### src/rtl/pixel_packer_pkg.sv
// Shared widths and state encoding for the 12-bit pixel to 16-bit word packer.
package pixel_packer_pkg;

   localparam int unsigned PIX_W   = 12;
   localparam int unsigned WORD_W  = 16;
   localparam int unsigned ACC_W   = 28;
   // Fill count spans 0..27, five bits suffice.
   localparam int unsigned NBITS_W = 5;

   typedef enum logic [1:0] {
      RUN,
      FLUSH,
      WAIT
   } state_t;

endpackage

### src/rtl/pixel_packer.sv
// Packs a stream of 12-bit pixels LSB-first into 16-bit words for a bank FIFO
// write port. The last pixel of a frame triggers a flush of the residue as a
// zero-padded word, followed by a frame_done pulse carrying the word count.
module pixel_packer
   import pixel_packer_pkg::*;
#(
   parameter int unsigned COUNT_W = 16
) (
   input  logic               clk,
   input  logic               rst_,
   input  logic               pix_valid,
   input  logic [PIX_W-1:0]   pix_data,
   input  logic               pix_last,
   output logic               pix_ready,
   output logic               w_trigger,
   output logic [WORD_W-1:0]  w_data,
   input  logic               w_done,
   output logic               frame_done,
   output logic [COUNT_W-1:0] frame_words
);

   state_t               state_q, state_d;
   logic [ACC_W-1:0]     acc_q, acc_d;
   logic [NBITS_W-1:0]   nbits_q, nbits_d;
   logic                 trig_q, trig_d;
   logic [WORD_W-1:0]    data_q, data_d;
   logic                 run_en_q;
   logic                 done_q, done_d;
   logic [COUNT_W-1:0]   cnt_q, cnt_d;
   logic [COUNT_W-1:0]   fwords_q, fwords_d;

   logic                 slot_free;
   logic                 word_acc;
   logic                 full_word;
   logic                 xfer;
   logic                 move_word;
   logic                 pad_word;
   logic                 load;
   logic                 finish;
   logic [COUNT_W-1:0]   cnt_inc;

   // Output slot can take a new word when empty or being drained this cycle.
   assign slot_free = !trig_q || w_done;
   assign word_acc  = trig_q && w_done;
   assign full_word = nbits_q >= NBITS_W'(WORD_W);

   // Handshake and word-move decode; accept and move never coincide since
   // one needs nbits<=15 and the other nbits>=16.
   always_comb begin
      pix_ready = run_en_q && (state_q == RUN) && !full_word;
      xfer      = pix_valid && pix_ready;
      move_word = full_word && slot_free;
      pad_word  = (state_q == FLUSH) && !full_word && (nbits_q != '0) && slot_free;
      load      = move_word || pad_word;
      finish    = (state_q == WAIT) && slot_free;
   end

   // FSM state register.
   always_ff @(posedge clk or negedge rst_) begin
      if (!rst_) begin
         state_q <= RUN;
      end else begin
         state_q <= state_d;
      end
   end

   // FSM next-state logic.
   always_comb begin
      state_d = state_q;
      unique case (state_q)
         RUN: begin
            if (xfer && pix_last) begin
               state_d = FLUSH;
            end
         end
         FLUSH: begin
            if (nbits_q == '0) begin
               state_d = WAIT;
            end
         end
         WAIT: begin
            if (finish) begin
               state_d = RUN;
            end
         end
         default: state_d = RUN;
      endcase
   end

   // Datapath and output next-state: accumulator, word slot, frame counters.
   always_comb begin
      acc_d    = acc_q;
      nbits_d  = nbits_q;
      data_d   = data_q;
      trig_d   = trig_q;
      cnt_d    = cnt_q;
      fwords_d = fwords_q;
      done_d   = finish;

      if (xfer) begin
         acc_d   = acc_q | (ACC_W'(pix_data) << nbits_q);
         nbits_d = nbits_q + NBITS_W'(PIX_W);
      end else if (move_word) begin
         acc_d   = acc_q >> WORD_W;
         nbits_d = nbits_q - NBITS_W'(WORD_W);
      end else if (pad_word) begin
         // Bits above nbits are already zero, so the low word is the padded residue.
         acc_d   = '0;
         nbits_d = '0;
      end

      if (load) begin
         data_d = acc_q[WORD_W-1:0];
         trig_d = 1'b1;
      end else if (w_done) begin
         trig_d = 1'b0;
      end

      cnt_inc = (word_acc && (cnt_q != '1)) ? cnt_q + COUNT_W'(1) : cnt_q;
      if (finish) begin
         // The final word's acceptance may land on the same edge as the finish.
         fwords_d = cnt_inc;
         cnt_d    = '0;
      end else begin
         cnt_d = cnt_inc;
      end
   end

   // Datapath registers; run_en holds pix_ready low until the first edge after reset.
   always_ff @(posedge clk or negedge rst_) begin
      if (!rst_) begin
         acc_q    <= '0;
         nbits_q  <= '0;
         trig_q   <= 1'b0;
         data_q   <= '0;
         run_en_q <= 1'b0;
         done_q   <= 1'b0;
         cnt_q    <= '0;
         fwords_q <= '0;
      end else begin
         acc_q    <= acc_d;
         nbits_q  <= nbits_d;
         trig_q   <= trig_d;
         data_q   <= data_d;
         run_en_q <= 1'b1;
         done_q   <= done_d;
         cnt_q    <= cnt_d;
         fwords_q <= fwords_d;
      end
   end

   assign w_trigger   = trig_q;
   assign w_data      = data_q;
   assign frame_done  = done_q;
   assign frame_words = fwords_q;

endmodule

### config.mk
export PLATFORM = ihp-sg13g2
export DESIGN_NAME = pixel_packer
export DESIGN_NICKNAME = d
export VERILOG_FILES = /design/src/rtl/pixel_packer_pkg.sv /design/src/rtl/pixel_packer.sv
export SDC_FILE = /design/constraint.sdc
export NUM_CORES = 1
export LEC_CHECK = 0
export BUFFER_PORTS_ARGS = -buffer_cell sg13g2_buf_4
export CAP_MARGIN = 20
export CORE_MARGIN = 22
export CORE_UTILIZATION = 47
export DETAILED_ROUTE_END_ITERATION = 10
export PLACE_DENSITY = 0.7
export SYNTH_ARGS = -nofsm -noshare
export SYNTH_HDL_FRONTEND = slang
export SYNTH_SLANG_ARGS = --single-unit
### constraint.sdc
create_clock -name clk -period 3.71 [get_ports clk]
set_input_delay 0.742 -clock clk [delete_from_list [all_inputs] [get_ports clk]]
set_output_delay 0.742 -clock clk [all_outputs]
set_load 0.05 [all_outputs]
==> results of run 1 <==
==> worst max-delay path by stage <==
| stage | start | slack (ns) | end |
|---|---|---|---|
| floorplan | w_done | 2.04 | frame_words[10] |
| global placement | w_done | 1.85 | frame_words[4] |
| detailed placement | w_done | 1.84 | frame_words[10] |
| CTS | nbits_q[4] | 1.95 | pix_ready |
| global route | nbits_q[4] | 1.85 | pix_ready |
| finish | nbits_q[4] | 1.98 | pix_ready |
==> layout by cell type (no fill, tap or decap), drive strengths merged, types with 13 or more instances in the layout <==
cell	Yosys	routed
mux2	32	32
nand2	21	21
a22oi	18	18
o21ai	30	30
inv	18	30
and2	13	13
nor2b	14	14
nor2	27	27
buf	15	99
dfrbpq	84	84
a21oi	24	24
==> state kept, by name, summed over array words and instances (netlist names) <==
name and cells:
frame_words 16, run_en_q 1, nbits_q 3, cnt_q 16, frame_done 1, state_q 2, w_trigger 1, acc_q 28
w_data 16
==> worst max-delay path, cell delays in order, from the launching register on <==
cell      delay, ns
dfrbpq_1       0.22
buf_1          0.12
nor3_1         0.15
buf_4          0.17
==> where the power goes <==
part | total (W) | switching, W | internal, W
sequential | 0.00169 | 0.0000992 | 0.00159
clock | 0.000569 | 0.000234 | 0.000334
combinational | 0.000873 | 0.000503 | 0.000370
==> cell families (layout without fill, tap and decap cells) <==
kind of cell    after synthesis  after routing  share of synthesized area
compound gates               77             77                      0.112
xor+xnor                      5              5                     0.0108
buf+inv                      33            129                     0.0354
flops                        84             84                      0.613
mux                          32             32                     0.0868
other cells                   1              1                    0.00108
simple gates                108            108                      0.141
==> per-stage QoR <==
step | worst slack [ns] | cells
2_1_floorplan | 2.04 | 340
6_report | 1.98 | 436
4_1_cts | 1.95 | 436
3_5_place_dp | 1.84 | 407
3_3_place_gp | 1.85 | 407
5_1_grt | 1.85 | 436
==> per-layer routing <==
layer | wire, µm | vias to the layer above
Metal2 | 6390 | 1216
Metal4 | 178 | 0
Metal3 | 5020 | 40
Metal1 | - | 1417
Metal5 | 0 | -
==> area by class of cell <==
class,count,area share
Clock buffer,17,0.0490
Clock inverter,12,0.00817
Inverter,18,0.0125
Multi-Input combinational cell,222,0.294
Sequential cell,84,0.515
Tie cell,1,0.000907
Timing Repair Buffer,82,0.121
==> impl_results.md, run 1 <==
- Most Used Layer, Global Route: Metal2
- Pins over their fanout limit: 1
- Slew of the pin with the lowest slew margin: 0.326 ns
- Pin count of the biggest net entering global routing: 17
- Post-route cell area: 0.00800 mm²
- Placer Congestion: 0.496
- Number of fill cells: 723
- H-tree depth: 4
- Syn Inst Count: 340
- DR iter-0 viols: 118
- Starting Density: 0.481
- CTS tree: built
- Seq. cell area: 0.00412 mm²
- Max-cap violation count: 0
- Num ports: 52
- Nature of the critical path endpoint: primary output
- CTS resizes: 0
- Final hold vios: 0
- Total grt overflow: 0
- Peak VDD IR: 0.00474 V
- Multi-input gate area: 0.00235 mm²
- Number of distinct library cells after synthesis: 29
- Reg clk slew, reported paths: 0.04 ns
- Syn nets: 357
- Post-synth top area share: 0.613
- Reg2Reg Launch Point: nbits_q[3]
- Initial antenna violation count: 0
- Root Buffer: buf_4
- P_leak: 424 nW
- Cell Rows: 31
- Total power: 0.00313 W
- Cell Pwr Density: 392 mW/mm²
- Worst skew pair latency: 0.33 ns
- GR Util All Layers: 0.0616
- Postcts setup bufs: 0
- WL final: 11.6 mm
- Critical path required time: 2.97 ns
- Vias post-DR: 2673
- Fmax achieved: 577 MHz
- Seq/Total Area, Yosys: 0.613
- Arrival @ worst endpoint: 0.99 ns
- Reg2reg end: w_data[7]
- Final period util: 0.467
- Tmin final: 1.73 ns
- Mean Syn Cell Area: 19.7 µm²
- Area growth, synth to finish: 19.1%
- YS warnings: 1
- First-pass GRT wire length: 18.6 mm
- Hold Path Class: register to register
- DP Wirelength: 8.96 mm
- Setup violations, final: 0
- Crit start category: register
- Setup CP Type: register to primary output
- Die area: 0.0267 mm²
- PortBufs: 51
- Metal4 usage: 0.000518
- Post-synth top cells: 84 x dfrbpq_1, 31 x mux2_1, 30 x o21ai_1, 26 x nor2_1, 24 x a21oi_1
- Max-slew headroom: 0.870
- DP Area: 0.00754 mm²
- Final net count: 443
- ANT nets after route: 0
- Setup TNS: 0 ns
- Violated checks: max-fanout violations
- CTS Hold Bufs: 0
- Seq cells post-synth: 84
- DR vias/cell: 6.13
- RSZ-0062 raised after global routing: no
- TritonRoute pass-1 iters: 4
- Antenna diodes: 0
- Chip Height: 164 µm
- Cells on worst reg2reg path: 6
- Hold slack: 0.273 ns
- Final setup skew: 0.00925 ns
- Min-delay src: acc_q[25]
- Outcome: finished, violations left
- CTS buffer count: 17
- Sink Count: 84
- Post-layout util: 0.573
- Die Width: 164 µm
- R2R Setup Slk: 2.33 ns
- Hold EP: acc_q[25]
- Core footprint: 0.0139 mm²
- Mapped cell area: 0.00671 mm²
- Number of well taps: 0
- Most common cell in the netlist: dfrbpq_1
- CP Max Fanout: 6
- Pins Over Slew Limit: 0
- Avg WL per Cell: 26.6 µm
- Share of layout cells above drive strength 1: 0.172
- # DRC: 0
- CTS max path bufs: 2
- Yosys top cell by area: dfrbpq_1
- GR Metal2 Demand/Resource: 0.160
- Min-Delay Path Depth: 1
- Metal3 GRT Util: 0.0942
- Number of global-route vias before repair: 2889
- Synth top area cells: dfrbpq_1 61%, mux2_1 8.4%, o21ai_1 4.1%
- Main flop type after synthesis: dfrbpq_1
(Power assumes the default switching activity.)
==> inputs of run 2 (changes only) <==
ABC_AREA = 1   (was default)
PLACE_DENSITY = 0.72   (was 0.7)
clock period = 1.5 ns   (was 3.71 ns; I/O delays follow)
==> run 2 against run 1 <==
  * Via count increased by 20%
  * Synthesized cell count up 24%
  * Synthesized area up 6.7%
  * Final cell count is 22% higher
  * Wire length is 12% higher
  * Critical endpoint unchanged
  * Clock power grew 150%
  * Sequential power is 150% higher
  * The run still ends with max-fanout violations unresolved
  * First-iteration DRC count increased by 26%
  * Sequential cell count unchanged
  * Global-route usage increased by 0.40 points
==> impl_results.md, run 2 <==
- Chip Height: 167 µm (+2.4%)
- Min-Delay Path Depth: 3 (+2)
- Worst skew pair latency: 0.34 ns (about the same)
- Area growth, synth to finish: 19.0%
- Critical path buffer and inverter count: 2 (unchanged)
- Nature of the critical path endpoint: primary output
- Total grt overflow: 0 (unchanged)
- Commonest non-fill, non-tap cells in the layout: 84 x dfrbpq_1, 62 x nand2_1, 60 x inv_1
- CTS Hold Bufs: 0 (unchanged)
- Cells on worst reg2reg path: 7 (+1)
- DR vias/cell: 6.01 (-1.9%)
- Critical path's top delay family: buffers and inverters
- Multiplexer share of the synthesized area: 0.0279 (-0.0589)
- Num ports: 52 (unchanged)
- TritonRoute pass-1 iters: 4 (unchanged)
- Pins over their fanout limit: 1 (unchanged)
- Number of distinct library cells after synthesis: 31 (+6.9%)
- Number of well taps: 0 (unchanged)
- Postcts setup bufs: 0 (unchanged)
- Slowest CP cell: dfrbpq_1
- CTS resizes: 0 (unchanged)
- XOR/XNOR Fraction of Synth Area: 0.00810 (-0.00271)
- DR iter-0 viols: 149 (+26%)
- Max reg flops: 28 (unchanged)
- Number of global-route vias before repair: 3289 (+14%)
- Mean Syn Cell Area: 16.9 µm² (-14%)
- Crit-path max cell delay: 0.22 ns (about the same)
- Reg clk slew, reported paths: 0.04 ns (about the same)
- Reg2reg end: w_data[11]
- H-tree depth: 4 (unchanged)
- Starting Density: 0.480 (-0.00109)
- Root Buffer: buf_4
- Setup CP Type: register to primary output
- Setup TNS: 0 ns (unchanged)
- P_leak: 451 nW (+6.5%)
- Crit start category: register
- Most common cell after layout, fill and taps aside: dfrbpq_1
- Post-synth top area share: 0.574 (-0.0387)
- CTS buffer count: 17 (unchanged)
- Min-delay src: pix_data[8]
- Sink Count: 84 (unchanged)
- Die area: 0.0280 mm² (+4.9%)
- GR Util All Layers: 0.0656 (+0.00403)
- Max-slew headroom: 0.844 (-0.0254)
- First-pass GRT wire length: 21.0 mm (+13%)
- Slew of the pin with the lowest slew margin: 0.390 ns (+0.0638 ns)
- Avg WL per Cell: 24.4 µm (-8.1%)
- Mapped cell area: 0.00717 mm² (+6.7%)
- R2R Setup Slk: 0.26 ns (-2.07 ns)
- Hold Path Class: primary input to register
- Initial antenna violation count: 0 (unchanged)
- PortBufs: 51 (unchanged)
- Max-cap violation count: 0 (unchanged)
- Seq/Total Area, Yosys: 0.574 (-0.0387)
- Final period util: 0.868
- WL final: 13.0 mm (+12%)
- Syn Inst Count: 423 (+24%)
- Syn nets: 440 (+23%)
- ANT nets after route: 0 (unchanged)
- # DRC: 0 (unchanged)
- Dpl cells: 503 (+24%)
- Final setup skew: 0.00691 ns (-0.00233 ns)
- Compound-Gate Fraction of Synth Area: 0.111 (-0.000932)
- Setup violations, final: 0 (unchanged)
- Most common cell in the netlist: dfrbpq_1
- Core footprint: 0.0149 mm² (+7.0%)
- Cell Pwr Density: 960 mW/mm² (+150%)
- Critical-path cell list: inv_2, nand2_1, nor3_2, buf_4
- Main flop type after synthesis: dfrbpq_1
- Yosys top cell by area: dfrbpq_1
- CP Max Fanout: 5 (-1)
- Reg with most FFs: acc_q
- Final cell count without fillers: 532 (+22%)
- Tmin final: 1.30 ns
- Final net count: 539 (+22%)
- Outcome: finished, violations left
- Peak VDD IR: 0.00965 V (+100%)
- Pins Over Slew Limit: 0 (unchanged)
- Hold EP: acc_q[20]
- Violated checks: max-fanout violations
- Largest family of logic cells by synthesized area: simple AND/OR/NAND/NOR gates
- Antenna diodes: 0 (unchanged)
- CTS tree: built
- Post-synth top cells: 84 x dfrbpq_1, 62 x nand2_1, 48 x inv_1, 31 x nand3_1, 31 x nor2_1
- Critical path required time: 1.20 ns (-1.77 ns)
- CTS max path bufs: 2 (unchanged)
- Pin count of the biggest net entering global routing: 17 (unchanged)
- Arrival @ worst endpoint: 1.00 ns (about the same)
- Simple-Gate Fraction of Synth Area: 0.211 (+0.0696)
- Cell Rows: 32 (+3.2%)
- Post-route cell area: 0.00852 mm² (+6.6%)
- Final hold vios: 0 (unchanged)
- Placer Congestion: 0.510 (+3.0%)
- Reg2Reg Launch Point: nbits_q[3]
- Vias post-DR: 3198 (+20%)
- YS warnings: 1 (unchanged)
- Share of layout cells above drive strength 1: 0.175 (+0.00279)
- Seq cells post-synth: 84 (unchanged)
- Fmax achieved: 768 MHz
- Synth top area cells: dfrbpq_1 57%, nand2_1 6.3%, nand3_1 3.9%
- DP Area: 0.00807 mm² (+7.0%)
- Die Width: 167 µm (+2.4%)
- RSZ-0062 raised after global routing: no
- DP Wirelength: 10.1 mm (+13%)
-- run 2: cell count changes after synthesis, sizes merged, moves of 6 or more --
cell	before	now
nor2	27	35
nand2b	6	12
a21oi	24	30
nand2	21	70
inv	18	52
mux2	32	11
and3	3	9
nand3	7	31
and2	13	1
-- run 2: final cells by class --
| class | count | area (µm²) |
|---|---|---|
| inverter | 52 | 301 |
| timing repair buffer | 97 | 1080 |
| multi-input combinational | 269 | 2560 |
| clock inverter | 12 | 65.3 |
| clock buffer | 17 | 392 |
| tie | 1 | 7.26 |
| sequential | 84 | 4120 |
| fill | 801 | 6400 |
-- run 2: cell families (layout without fill, tap and decap cells) --
| family | after synthesis | after routing |
|---|---|---|
| simple gates | 175 | 175 |
| flops | 84 | 84 |
| compound gates | 79 | 79 |
| buf+inv | 69 | 178 |
| mux | 11 | 11 |
| xor+xnor | 4 | 4 |
| other cells | 1 | 1 |
-- run 2: how the worst max path moves through the flow --
| stage | from | endpoint | slack [ns] | depth (start not counted) |
|---|---|---|---|---|
| detailed placement | w_done | w_data[13] | 0.21 | 6 |
| floorplan | nbits_q[4] | acc_q[1] | 0.23 | 8 |
| global route | nbits_q[4] | pix_ready | 0.11 | 4 |
| CTS | nbits_q[4] | pix_ready | 0.17 | 4 |
| global placement | w_done | frame_words[7] | 0.25 | 7 |
| finish | nbits_q[4] | pix_ready | 0.20 | 4 |
-- run 2: metrics by stage --
step | util | hold slack (ns) | power [W] | worst slack [ns]
CTS | 0.571 | 0.148 | 0.00824 | 0.168
finish | 0.571 | 0.162 | 0.00819 | 0.198
global route | 0.571 | 0.122 | 0.00858 | 0.106
global placement | 0.541 | 0.266 | 0.00675 | 0.250
detailed placement | 0.541 | 0.268 | 0.00681 | 0.210
floorplan | - | 0.256 | 0.00595 | 0.235
-- run 2: metal layers --
layer / wire [µm] / up-vias / part of all wire / track usage
Metal1: - / 1671 / - / -
Metal2: 6960 / 1444 / 0.54 / 0.166
Metal3: 5710 / 83 / 0.44 / 0.104
Metal4: 318 / 0 / 0.024 / 0.000322
Metal5: 0 / - / 0 / 0
-- run 2: report_power, final --
group,total (W),internal [W],switching (W)
registers,0.00422,0.00396,0.000258
clock network,0.00142,0.000828,0.000591
logic,0.00254,0.000944,0.00160
-- run 2: worst reg2reg max path: cells and delay by family (launching register included) --
kind	cells	stage delay [ns]
simple gates	5	0.49
flops	1	0.23
buf+inv	1	0.21
mux	1	0.20
